### src/rtl/logic_gate_pipe_if.sv
// Handshake bundle for logic_gate_pipe: an operand channel into the block and a
// result channel out of it. The master side is the surrounding logic (source of
// operands, sink of results); the slave side is the gate pipe itself.
//
// Valid/ready rule for both channels: a transfer happens on a rising clock edge
// where valid && ready are both 1. Once valid is raised, the sender holds valid
// and its payload stable until that transfer. The receiver is free to raise or
// lower ready at any time.
interface logic_gate_pipe_if #(
  parameter int WIDTH = 8,
  parameter int N_IN  = 2
);
  // operand channel
  logic                  in_valid;
  logic                  in_ready;
  logic [N_IN*WIDTH-1:0] in_data;
  logic [2:0]            in_op;
  // result channel
  logic                  out_valid;
  logic                  out_ready;
  logic [WIDTH-1:0]      out_y;
  logic                  out_all;
  logic                  out_any;

  modport master (
    output in_valid, in_data, in_op, out_ready,
    input  in_ready, out_valid, out_y, out_all, out_any
  );

  modport slave (
    input  in_valid, in_data, in_op, out_ready,
    output in_ready, out_valid, out_y, out_all, out_any
  );
endinterface

### src/rtl/logic_gate_pipe.sv
// Registered N-operand bitwise logic unit. Each accepted operand set is reduced
// by the selected function and queued in a 2-entry FIFO, so upstream can keep
// streaming while downstream applies backpressure. A saturating counter tracks
// how many results have been taken.
module logic_gate_pipe #(
  parameter int WIDTH = 8,
  parameter int N_IN  = 2,
  parameter int CNT_W = 16
) (
  input  logic             clk,
  input  logic             rst_n,
  logic_gate_pipe_if.slave pipe,
  output logic [CNT_W-1:0] op_count
);

  typedef enum logic [2:0] {
    OP_AND  = 3'd0,
    OP_OR   = 3'd1,
    OP_XOR  = 3'd2,
    OP_NAND = 3'd3,
    OP_NOR  = 3'd4,
    OP_XNOR = 3'd5,
    OP_NOT  = 3'd6,
    OP_PASS = 3'd7
  } op_e;

  logic [WIDTH-1:0] operand0;
  logic [WIDTH-1:0] red_and;
  logic [WIDTH-1:0] red_or;
  logic [WIDTH-1:0] red_xor;
  logic [WIDTH-1:0] result;

  // Two storage slots addressed by 1-bit pointers; fill counts 0..2.
  logic [WIDTH-1:0] mem [2];
  logic             wr_ptr;
  logic             rd_ptr;
  logic [1:0]       fill;
  logic [WIDTH-1:0] head;
  logic             push;
  logic             pop;

  assign operand0 = pipe.in_data[WIDTH-1:0];

  // Fold all operands through AND/OR/XOR; with one operand each fold is operand0.
  always_comb begin
    red_and = operand0;
    red_or  = operand0;
    red_xor = operand0;
    for (int k = 1; k < N_IN; k++) begin
      red_and = red_and & pipe.in_data[k*WIDTH +: WIDTH];
      red_or  = red_or  | pipe.in_data[k*WIDTH +: WIDTH];
      red_xor = red_xor ^ pipe.in_data[k*WIDTH +: WIDTH];
    end
  end

  // Select the requested function; the inverted forms reuse the plain folds.
  always_comb begin
    result = operand0;
    case (op_e'(pipe.in_op))
      OP_AND:  result = red_and;
      OP_OR:   result = red_or;
      OP_XOR:  result = red_xor;
      OP_NAND: result = ~red_and;
      OP_NOR:  result = ~red_or;
      OP_XNOR: result = ~red_xor;
      OP_NOT:  result = ~operand0;
      default: result = operand0;
    endcase
  end

  // Ready depends only on registered occupancy, never on out_ready, so a slot
  // freed by a pop is offered to upstream one cycle later.
  assign pipe.in_ready  = (fill != 2'd2);
  assign pipe.out_valid = (fill != 2'd0);
  assign push = pipe.in_valid && pipe.in_ready;
  assign pop  = pipe.out_valid && pipe.out_ready;

  // Outputs are gated to zero when empty so no stale slot content leaks out.
  assign head          = mem[rd_ptr];
  assign pipe.out_y    = pipe.out_valid ? head : '0;
  assign pipe.out_all  = pipe.out_valid & (&head);
  assign pipe.out_any  = pipe.out_valid & (|head);

  // FIFO storage, pointers and occupancy; push and pop may share an edge.
  always_ff @(posedge clk or negedge rst_n) begin
    if (!rst_n) begin
      mem[0] <= '0;
      mem[1] <= '0;
      wr_ptr <= 1'b0;
      rd_ptr <= 1'b0;
      fill   <= 2'd0;
    end else begin
      if (push) begin
        mem[wr_ptr] <= result;
        wr_ptr      <= ~wr_ptr;
      end
      if (pop) begin
        rd_ptr <= ~rd_ptr;
      end
      case ({push, pop})
        2'b10:   fill <= fill + 2'd1;
        2'b01:   fill <= fill - 2'd1;
        default: fill <= fill;
      endcase
    end
  end

  // Count taken results, sticking at all-ones instead of wrapping.
  always_ff @(posedge clk or negedge rst_n) begin
    if (!rst_n) begin
      op_count <= '0;
    end else if (pop && (op_count != {CNT_W{1'b1}})) begin
      op_count <= op_count + 1'b1;
    end
  end

endmodule
### src/flat_wrapper.sv
// flat-port wrapper written by rule: the top's interface ports become plain ports
module logic_gate_pipe_flat 
#(
  parameter int WIDTH = 8,
  parameter int N_IN  = 2,
  parameter int CNT_W = 16
)
  (clk, rst_n, op_count, pipe_in_valid, pipe_in_data, pipe_in_op, pipe_out_ready, pipe_in_ready, pipe_out_valid, pipe_out_y, pipe_out_all, pipe_out_any);
  logic_gate_pipe_if #(.WIDTH(WIDTH), .N_IN(N_IN)) pipe_i ();
  input  logic clk;
  input  logic rst_n;
  output logic [CNT_W-1:0] op_count;
  input wire logic [$bits(pipe_i.in_valid)-1:0] pipe_in_valid;
  input wire logic [$bits(pipe_i.in_data)-1:0] pipe_in_data;
  input wire logic [$bits(pipe_i.in_op)-1:0] pipe_in_op;
  input wire logic [$bits(pipe_i.out_ready)-1:0] pipe_out_ready;
  output wire logic [$bits(pipe_i.in_ready)-1:0] pipe_in_ready;
  output wire logic [$bits(pipe_i.out_valid)-1:0] pipe_out_valid;
  output wire logic [$bits(pipe_i.out_y)-1:0] pipe_out_y;
  output wire logic [$bits(pipe_i.out_all)-1:0] pipe_out_all;
  output wire logic [$bits(pipe_i.out_any)-1:0] pipe_out_any;
  assign pipe_i.in_valid = pipe_in_valid;
  assign pipe_i.in_data = pipe_in_data;
  assign pipe_i.in_op = pipe_in_op;
  assign pipe_i.out_ready = pipe_out_ready;
  assign pipe_in_ready = pipe_i.in_ready;
  assign pipe_out_valid = pipe_i.out_valid;
  assign pipe_out_y = pipe_i.out_y;
  assign pipe_out_all = pipe_i.out_all;
  assign pipe_out_any = pipe_i.out_any;
  logic_gate_pipe #(.WIDTH(WIDTH), .N_IN(N_IN), .CNT_W(CNT_W)) u_core (.clk(clk), .rst_n(rst_n), .pipe(pipe_i), .op_count(op_count));
endmodule
### config.mk
export PLATFORM = asap7
export DESIGN_NAME = logic_gate_pipe_flat
export DESIGN_NICKNAME = d
export VERILOG_FILES = /design/src/rtl/logic_gate_pipe_if.sv /design/src/rtl/logic_gate_pipe.sv /design/src/flat_wrapper.sv
export SDC_FILE = /design/constraint.sdc
export NUM_CORES = 1
export LEC_CHECK = 0
export BUFFER_PORTS_ARGS = -buffer_cell BUFx2_ASAP7_75t_R
export CORE_ASPECT_RATIO = 2
export CORE_MARGIN = 2.5
export CORE_UTILIZATION = 48
export CORNER = BC
export CTS_BUF_LIST = BUFx8_ASAP7_75t_R BUFx16f_ASAP7_75t_R
export CTS_CLUSTER_DIAMETER = 15
export DETAILED_ROUTE_END_ITERATION = 8
export MAX_ROUTING_LAYER = M5
export PLACE_DENSITY = 0.8
export SYNTH_ARGS = -nofsm -noshare
export SYNTH_HDL_FRONTEND = slang
export SYNTH_SLANG_ARGS = --single-unit
### constraint.sdc
# times in ps, capacitances in fF
create_clock -name clk -period 170 [get_ports clk]
set_input_delay 8.5 -clock clk [delete_from_list [all_inputs] [get_ports clk]]
set_output_delay 8.5 -clock clk [all_outputs]
set_load 3 [all_outputs]
Yosys cells after proc, flatten, opt, wreduce, memory -nomap -nowiden
Cells that the tools add are included.
{"block": "totals", "ff_bits": 36, "input_bits": 23, "output_inout_bits": 28, "elab_cells": 53}
{"block": "op_classes", "n_addsub": 3, "n_lt_le_gt_ge": 3, "eq_ne": 10, "mux": 9, "n_bitwise": 13, "reduce_logical": 9}
{"operator": "8-bit one-hot mux with 7 select lines", "count": 1}
{"operator": "8-bit two-way mux", "count": 5}
{"operator": "8-bit NOT", "count": 4}
{"operator": "16-bit by 1-bit adder with 16-bit output (second input constant)", "count": 1}
{"operator": "16-bit bitwise mux", "count": 1}
{"operator": "16-bit inequality test (second input constant)", "count": 1}
{"operator": "3-bit equality test (second input constant)", "count": 3}
{"operator": "8-bit bitwise AND", "count": 1}
{"operator": "8-bit demux with 1-bit select", "count": 1}
{"operator": "8-bit bitwise OR", "count": 1}
{"operator": "8-bit AND reduction", "count": 1}
{"operator": "8-bit OR reduction", "count": 1}
{"operator": "8-bit bitwise XOR", "count": 1}
{"operator": "3-bit by 2-bit equality test with 1-bit output (second input constant)", "count": 2}
{"operator": "2-bit >= comparator (second input constant)", "count": 2}
{"operator": "1-bit logical AND", "count": 4}
{"operator": "1-bit NOT with 2-bit output", "count": 2}
{"operator": "2-bit one-hot mux with 2 select lines", "count": 1}
{"operator": "2-bit nonzero test", "count": 2}
{"operator": "3-bit by 1-bit equality test with 1-bit output (second input constant)", "count": 1}
{"operator": "3-bit zero test", "count": 1}
{"operator": "2-bit by 1-bit adder with 2-bit output (second input constant)", "count": 1}
{"operator": "1-bit bitwise AND", "count": 2}
{"operator": "2-bit by 1-bit equality test with 1-bit output (second input constant)", "count": 1}
{"operator": "other kinds (5)", "count": 6}

Longest topological paths before layout
Gate-level depths: netlist of the first run.
{"block": "logic_depth", "word_depth": 6, "ltp_mapped": 6, "ltp_nobuf": 5}

Worst setup path after synthesis of the first run
OpenSTA, ideal clock, no wires.
{"block": "synth_timing", "path_kind": "reg-to-reg", "startpoint": "reg u_core.fill[1]", "endpoint": "reg u_core.op_count[12]", "setup_time_ps": 14.7, "arrival_time_ps": 170.3, "required_ps": 155.3, "slack_ps": -15.0, "path_stages_with_launch": 7, "path_buffers": 1, "period_less_slack_ps": 185.0, "path_cell_list": "DFFASRHQNx1 AND2x2 INVx1 BUFx3 AND2x4 AND4x2 XNOR2x2"}
{"block": "synth_between", "elab_chain_cells": 3}
{"element": "start: declaration", "line_no": "logic_gate_pipe.sv:37", "text": "logic [1:0] fill;"}
{"element": "start signal: assignment", "line_no": "logic_gate_pipe.sv:101", "text": "2'b10: fill <= fill + 2'd1;"}
{"element": "start signal: assignment", "line_no": "logic_gate_pipe.sv:102", "text": "2'b01: fill <= fill - 2'd1;"}
{"element": "start signal: assignment", "line_no": "logic_gate_pipe.sv:103", "text": "default: fill <= fill;"}
{"element": "2-bit nonzero test", "line_no": "logic_gate_pipe.sv:74", "text": "assign pipe.out_valid = (fill != 2'd0);"}
{"element": "net pipe_out_valid", "line_no": "flat_wrapper.sv:18", "text": "output wire logic [$bits(pipe_i.out_valid)-1:0] pipe_out_valid;"}
{"element": "1-bit logical AND", "line_no": "logic_gate_pipe.sv:76", "text": "assign pop = pipe.out_valid && pipe.out_ready;"}
{"element": "1-bit logical AND", "line_no": "logic_gate_pipe.sv:112", "text": "end else if (pop && (op_count != {CNT_W{1'b1}})) begin"}
{"element": "end signal: assignment", "line_no": "logic_gate_pipe.sv:113", "text": "op_count <= op_count + 1'b1;"}
{"element": "end: declaration", "line_no": "logic_gate_pipe.sv:13", "text": "output logic [CNT_W-1:0] op_count"}
The timed path passes the listed nets, and every way through them passes these cells.
A chain may end at the register's enable or synchronous reset.

Final worst setup path of the first run
{"block": "layout_timing", "startpoint": "reg u_core.rd_ptr", "endpoint": "out pipe_out_all"}
{"block": "layout_between", "elab_chain_cells": 6}
{"element": "start: declaration", "line_no": "logic_gate_pipe.sv:36", "text": "logic rd_ptr;"}
{"element": "start signal: assignment", "line_no": "logic_gate_pipe.sv:98", "text": "rd_ptr <= ~rd_ptr;"}
{"element": "1-bit NOT with 2-bit output (implied by the code)", "line_no": "logic_gate_pipe.sv:79", "text": "assign head = mem[rd_ptr];"}
{"element": "8-bit two-way mux (implied by the code) (3 in series)", "line_no": "logic_gate_pipe.sv:79"}
{"element": "8-bit AND reduction", "line_no": "logic_gate_pipe.sv:81", "text": "assign pipe.out_all = pipe.out_valid & (&head);"}
{"element": "1-bit bitwise AND", "line_no": "logic_gate_pipe.sv:81"}
{"element": "end: declaration", "line_no": "flat_wrapper.sv:20", "text": "output wire logic [$bits(pipe_i.out_all)-1:0] pipe_out_all;"}
No other way between the ends. The select of a mux whose other input is x is not followed.

==> impl_summary.md, run 1 <==
Run status
The flow ran to the end, but the final reports show violations. The checks that failed: negative setup slack.

Global routing
The global router's overall resource usage is 6.79%. The wire length of the first global-routing pass is 1430 µm. The via count of the first global-routing pass is 3022. The maximum number of pins on one net before global-route repair is 37. After global routing the overflow that remains totals 0.

Drt
The routed via count divided by cell count is 6.04. The final routed DRC violation total is 0. The first detailed-routing pass took 4 iterations. The total number of vias is 3201. Dividing the detail-routed wire length by the instance count gives 1.70 µm. The violation count after the first detailed-route iteration is 106.

After detailed routing, the total wire length is 900 µm. The number of nets with antenna violations after routing is 0.

Worst setup path
Along the worst path, the maximum fanout reaches 6. The critical path class is register to output pin. At the worst endpoint, the arrival time is 184 ps. The endpoint class of the critical path is an output pin. The startpoint type of the worst setup path is a register. For the worst setup path, the data required time is 162 ps.

Logic synthesis
The async set-or-reset flop fraction in the synthesized netlist is 100%. INVx1_ASAP7_75t_R is the most common cell in the netlist. The distinct cell type count after synthesis is 35. By area the synthesized netlist is led by DFFASRHQNx1_ASAP7_75t_R (33%), AO31x2_ASAP7_75t_R (8.0%), OA211x2_ASAP7_75t_R (6.8%). Sequential elements use 33.3% of the synthesized area. The most used flip-flop cell after synthesis is DFFASRHQNx1_ASAP7_75t_R. The biggest area consumer among synthesized cells is DFFASRHQNx1_ASAP7_75t_R.

The combined area of all synthesized cells is 41.0 µm². Counting flops and latches in the post-synthesis netlist gives 36. The total of warnings raised by yosys is 1. Summed over its instances, the top area cell type makes up 33.3% of the synthesized netlist area. By count the netlist is led by INVx1_ASAP7_75t_R (41), DFFASRHQNx1_ASAP7_75t_R (36), NOR2x1_ASAP7_75t_R (28). After technology mapping, the gate count stands at 301.

The mean area per synthesized cell is 0.136 µm².

Floorplan
The core region is 82.2 µm². The I/O pin count is 51. The vertical die dimension is 18.1 µm. The row count is 47. The die covers 208 µm². The die width is 11.5 µm. The starting utilization of the core area is 49.8%.

Placed design
The congestion estimate from routability-driven global placement came to 0.627. Summed over all nets, the half-perimeter wirelength after detailed placement is 723 µm. After detailed placement, the design holds a cell count of 502.

The port buffer count is 50.

Finish
The number of antenna diodes in the final layout is 0. The share of final-layout standard cells stronger than drive strength 1 is 49.1%. The net count of the finished layout is 458. Once layout is complete, the utilization of the core stands at 67.3%. The final cell count without fillers is 530. The area growth from synthesis to layout is 34.9%.

Timing
Derived from the worst setup path, the maximum achievable clock frequency is 5180 MHz. The hold violation total from the final report was 0. After layout, the worst setup slack is -22.9 ps. The slew of the pin with the lowest slew margin is 117 ps. The minimum period implied by the final worst setup slack is 193 ps.

The relative slew slack is 63.5%. The number of slew-limit violations in the final report is 0. The setup skew after layout is 2.00 ps.

The share of the clock period used by the worst path is 113%. Setup repair after global routing could not meet its margin everywhere. The final-report setup violation count is 24.

Pwr
The clock network accounts for 11.3% of the total power. The internal power consumption is 1.37 mW. The combinational share of power is 59.3%. The areal power density over the cells is 40400 nW/µm². Net switching is 38.8% of the power. Summed over all cells, the static leakage comes to 30.9 nW. The total power draw is 2.23 mW.

Sequential cells account for 29.5% of the total power. The worst-case IR drop observed on VDD is 8010 µV. The total net switching power is 0.868 mW.

Clock tree
The depth of the CTS H-tree is 2. The clock buffer count from CTS is 5. The insertion delay of the later-clocked pin in the worst-skew pair is 37 ps.

The clock net in this run drives a total of 36 sinks. The library cell used as clock root buffer is BUFx8_ASAP7_75t_R. The clock passes through at most 2 buffers. The CTS clock-pin slew for the worst setup and hold paths is 12 ps.

TritonCTS built the clock tree.

Run
The max-cap check violation count is 0.

Hold path
The worst hold path class is primary input to async pin.
==> worst max-delay path: stages, from the launching register on <==
cell	delay, ps
DFFASRHQNx1_ASAP7_75t_R	54
BUFx6f_ASAP7_75t_R	22
OR5x1_ASAP7_75t_R	29
AOI22x1_ASAP7_75t_R	11
AND2x2_ASAP7_75t_R	17
BUFx6f_ASAP7_75t_R	13
==> path summary, 6_finish.rpt <==
kind	depth (start not counted)	slack, ps	endpoint	from
max	5	-23	pipe_out_all	u_core.rd_ptr
min	2	2	u_core.op_count[13]	rst_n
max reg2reg	4	-9	u_core.op_count[5]	u_core.op_count[14]
min reg2reg	2	51	u_core.op_count[6]	u_core.op_count[6]
max in group asynchronous	2	144	u_core.mem[11]	rst_n
min in group clk	4	2	u_core.fill[0]	pipe_in_valid
==> logic make-up after synthesis <==
kind of cell	after synthesis	synth area share, %
AO/OA/AOI/OAI	80	25.9
flip-flops	36	33.3
adder cells (fa/ha/maj)	7	2.24
other	1	0.107
AND/OR/NAND/NOR	110	26.5
buffers and inverters	56	7.36
XOR/XNOR	11	4.55
==> state kept, by name (all words and copies together), names as in the netlist <==
register,cells
u_core.op_count,16
u_core.rd_ptr,1
u_core.mem,16
u_core.fill,2
u_core.wr_ptr,1
==> power by group through the flow <==
stage / Sequential, mW / Clock (mW) / Combinational [mW]
after floorplan: 0.672 / 0 / 0.784
after global placement: 0.654 / 0 / 1.14
after detailed placement: 0.656 / 0 / 1.16
after CTS: 0.655 / 0.254 / 1.31
after global routing: 0.670 / 0.263 / 1.38
final: 0.658 / 0.252 / 1.32
==> stage by stage <==
| stage | hold WS, ps | TNS (ps) | setup slack [ps] | area [µm²] |
|---|---|---|---|---|
| floorplan | -8.40 | -140 | -11.3 | 42.9 |
| global placement | 22.6 | -58.7 | -6.82 | 51.4 |
| detailed placement | 22.3 | -85.6 | -9.25 | 51.4 |
| CTS | 2.12 | -148 | -21.8 | 54.6 |
| global route | 3.04 | -270 | -27.9 | 55.3 |
| finish | 1.67 | -191 | -22.9 | 55.3 |
==> final cells by class <==
class | instances | area [µm²]
Fill cell | 432 | 26.9
Clock inverter | 3 | 0.175
Timing Repair Buffer | 107 | 9.65
Tie cell | 36 | 1.57
Inverter | 41 | 1.87
Multi-Input combinational cell | 208 | 24.8
Clock buffer | 5 | 0.875
Tap cell | 94 | 2.74
Sequential cell | 36 | 13.6
==> timing repair <==
item                                    in CTS  in global routing
hold buffers                                 5                  0
resized for setup                           29                  3
endpoints found under the setup margin      23                 39
pin swaps                                   17                 13
setup buffers                                8                  8
cloned                                       1                  0
hold endpoints to repair                    39                  0
==> cells in the final DEF (no fill, tap or decap), types with 3 or more instances in the layout <==
cell,instances
BUFx2_ASAP7_75t_R,48
BUFx3_ASAP7_75t_R,42
INVx1_ASAP7_75t_R,39
DFFASRHQNx1_ASAP7_75t_R,36
TIEHIx1_ASAP7_75t_R,36
NOR2x1_ASAP7_75t_R,26
OA211x2_ASAP7_75t_R,24
OR2x2_ASAP7_75t_R,19
AO21x1_ASAP7_75t_R,18
BUFx6f_ASAP7_75t_R,17
NAND2x1_ASAP7_75t_R,14
AO31x2_ASAP7_75t_R,14
OR3x1_ASAP7_75t_R,11
OA21x2_ASAP7_75t_R,8
MAJx2_ASAP7_75t_R,7
NAND3x1_ASAP7_75t_R,7
XNOR2x1_ASAP7_75t_R,7
OAI21x1_ASAP7_75t_R,6
AOI21x1_ASAP7_75t_R,5
BUFx8_ASAP7_75t_R,5
XNOR2x2_ASAP7_75t_R,4
AND3x1_ASAP7_75t_R,4
AND2x4_ASAP7_75t_R,3
INVx2_ASAP7_75t_R,3
OR4x1_ASAP7_75t_R,3
AND2x2_ASAP7_75t_R,3
OR4x2_ASAP7_75t_R,3
AND4x2_ASAP7_75t_R,3
==> routing by layer <==
metal  share of wire [%]  wire, µm  up-vias  GRT usage, %
M7                     0         0        -             -
M5                   2.3        21        0          1.26
M3                    56       508      162          12.5
M2                    30       270     1755          8.64
M1                     -         -     1264             -
M4                    11        98       20          2.62
M6                     0         0        0             -
Power figures use the tool's default switching activity.
==> run 2, diff against run 1 <==
==> constraint.sdc (replaced) <==
# times in ps, capacitances in fF
create_clock -name clk -period 170 [get_ports clk]
set_input_delay 8.5 -clock clk [delete_from_list [all_inputs] [get_ports clk]]
set_output_delay 8.5 -clock clk [all_outputs]
set_load 10 [all_outputs]
==> impl_summary.md, run 2 (same netlist as run 1, synthesis figures left out) <==
Finish
The number of antenna diodes in the final layout is 0. At the end of the flow, the number of nets in the layout was 457. In the final layout, the registers with the most flip-flops are u_core.mem: 16 flops, u_core.op_count: 16 flops, u_core.fill: 2 flops. The filler cell count is 388. In the final layout, the share of cells above drive strength 1 is 49.2%. Summing all flip-flop and latch instances after layout gives 13.6 µm².

The combined area of the multi-input logic cells is 24.9 µm². The library cell used most frequently in the layout, excluding fill and tap cells, is BUFx2_ASAP7_75t_R. The finished layout holds 529 standard cells, fillers aside.

From synthesis to final layout, the design area changed by 36.9%. The library cells used most frequently in the layout, excluding fill and tap cells, are BUFx2_ASAP7_75t_R (43), INVx1_ASAP7_75t_R (39), BUFx3_ASAP7_75t_R (38).

Clock tree
The CTS clock-pin slew for the worst setup and hold paths is 11 ps. Buffers inserted during clock tree synthesis total 5. The number of clock sinks is 36. The CTS tree is done. Counting along the longest clock path gives a buffer depth of 2. The library cell used as clock root buffer is BUFx8_ASAP7_75t_R. The insertion delay of the later-clocked pin in the worst-skew pair is 36 ps. The clock tree synthesis step divided the H-tree into 2 levels.

Global routing
The total overflow reported by the global router is 0. The global router's overall resource usage is 6.73%. The via count of the first global-routing pass was 3074. Entering global routing, the biggest net connects 37 pins.

The first global-routing pass estimated 1410 µm of wire.

Worst setup path
The critical path class is register to output pin. The critical path goes through INVx1, OR5x1, AOI22x1, AND2x4, BUFx12f. For the worst flop-to-flop path, the logic depth is 7. STA classifies the critical path endpoint as an output pin. STA classifies the critical path startpoint as a register. The required time at the endpoint of the critical path is 162 ps. In this run the worst path has a maximum fanout of 4. The arrival time of data at the critical path endpoint is 187 ps.

For this design, the slowest cell found on the critical path is DFFASRHQNx1_ASAP7_75t_R. The worst stage delay on the critical path is 51 ps.

Timing
The slack of the critical path is -25.5 ps. The hold violation total from the final report is 0. The relative slew slack is 61.8%. Setup violations remaining at the end of the flow were counted as 26. Derived from the worst setup path, the maximum achievable clock frequency is 5110 MHz. Counting I/O delays and the setup requirement, the final critical path takes 196 ps. The number of slew-limit violations in the final report was 0. Between clock sinks in the finished design, the worst skew comes to 1.59 ps. In the finished design, the share of the clock period the worst path needs comes to 115%. In the final timing run, aggregate negative setup slack is -190 ps. Setup repair after global routing could not meet its margin everywhere. The slew of the pin with the lowest slew margin is 122 ps.

Drt
For this block, the initial DRC count from the detailed router was 71. The routed via count divided by cell count is 5.94. The final routed DRC violation total is 0. The total number of vias is 3141.

The routed design has 925 µm of wire. The first detailed-routing pass ran for 4 iterations. The number of nets with antenna violations after routing is 0.

The wire length per cell is 1.75 µm.

Run status
The final reports fail on negative setup slack. The flow ran to the end, but the final reports show violations.

Pwr
The areal power density over the cells is 46100 nW/µm². IR analysis of the VDD net gives a maximum drop of 11700 µV. Of the total power, the share spent switching nets is 44.4%. The sequential cell fraction of total power is 25.5%. The combinational share of power is 64.3%.

The total net switching power is 1.15 mW. Internal power comes to 1.44 mW. The clock network burns 10.3% of the power. In this run the static leakage power is 31.8 nW. The total power draw is 2.58 mW.

Floorplan
After floorplanning, the core was divided into 47 placement rows. The I/O pin count is 51. The die is 11.5 µm wide.

The area enclosed by the die boundary is 208 µm². The core region is 82.2 µm². The vertical die dimension is 18.1 µm. Once the floorplan was initialized, standard cells occupied 49.8% of the core.

Run
Max-cap violations in this run came to 0.

Hold path
In this run the worst hold path is classified as primary input to async pin.

Placed design
The global placer's final weighted congestion is 0.636. In this run, placement finished with an instance count of 502. Input and output buffers added on the ports amount to 50. Summed over all nets, the half-perimeter wirelength after detailed placement is 722 µm.
run 2: cell types whose count changed in the layout (fill, tap and decap cells not counted), sizes merged:
cell  previous run  this run
INV             44        43
run 2: path summary, 6_finish.rpt:
check                                        start                  end  slack [ps]
worst max-delay path                 u_core.rd_ptr         pipe_out_all         -26
worst min-delay path                         rst_n  u_core.op_count[12]           2
worst max register to register      u_core.fill[1]  u_core.op_count[12]         -10
worst min register to register  u_core.op_count[7]   u_core.op_count[7]          51
max in group asynchronous                    rst_n       u_core.mem[13]         142
min in group clk                     pipe_in_valid       u_core.fill[0]           3
run 2: worst max-delay path: cells and delay by family, from the launching register on:
kind	cells	cell delay (ps)
compound gates	1	12
buf+inv	2	31
flops	1	51
simple gates	2	54
run 2: layout make-up:
class                           instances  share of cell area (%)
Clock buffer                            6                    1.87
Clock inverter                          2                   0.156
Inverter                               41                    3.35
Multi-Input combinational cell        208                    44.4
Sequential cell                        36                    24.3
Tap cell                               94                    4.89
Tie cell                               36                    2.81
Timing Repair Buffer                  106                    18.2
run 2: stage by stage:
step                      hold WS [ps]  utilization, %  cell area, µm²  setup slack, ps
after global routing              3.71            68.2            56.1            -30.7
after global placement            22.3            62.6            51.5            -7.47
final                             1.92            68.2            56.1            -25.5
after detailed placement          22.4            62.6            51.5            -9.45
after CTS                         2.20            67.3            55.3            -25.6
after floorplan                  -8.40               -            42.8            -14.1
run 2: metal layers:
layer  global-route usage (%)  up-vias  wire [µm]
M1                          -     1266          -
M2                       8.48     1705        278
M3                       12.4      151        522
M4                       2.39       19        100
M5                       1.55        0         24
M6                          -        0          0
M7                          -        -          0
run 2: power groups by stage:
stage	combinational [mW]	clock, mW	sequential, mW
floorplan	1.05	0	0.674
global placement	1.44	0	0.649
detailed placement	1.46	0	0.651
CTS	1.62	0.269	0.648
global route	1.72	0.278	0.666
finish	1.66	0.265	0.658
run 2: timing repair:
item	4_1_cts	5_1_grt
endpoints found under the setup margin	24	27
endpoints found under the hold margin	39	0
gates resized for setup	44	9
setup buffers	8	6
hold buffers	5	0
pin swaps	17	13
cloned	1	0
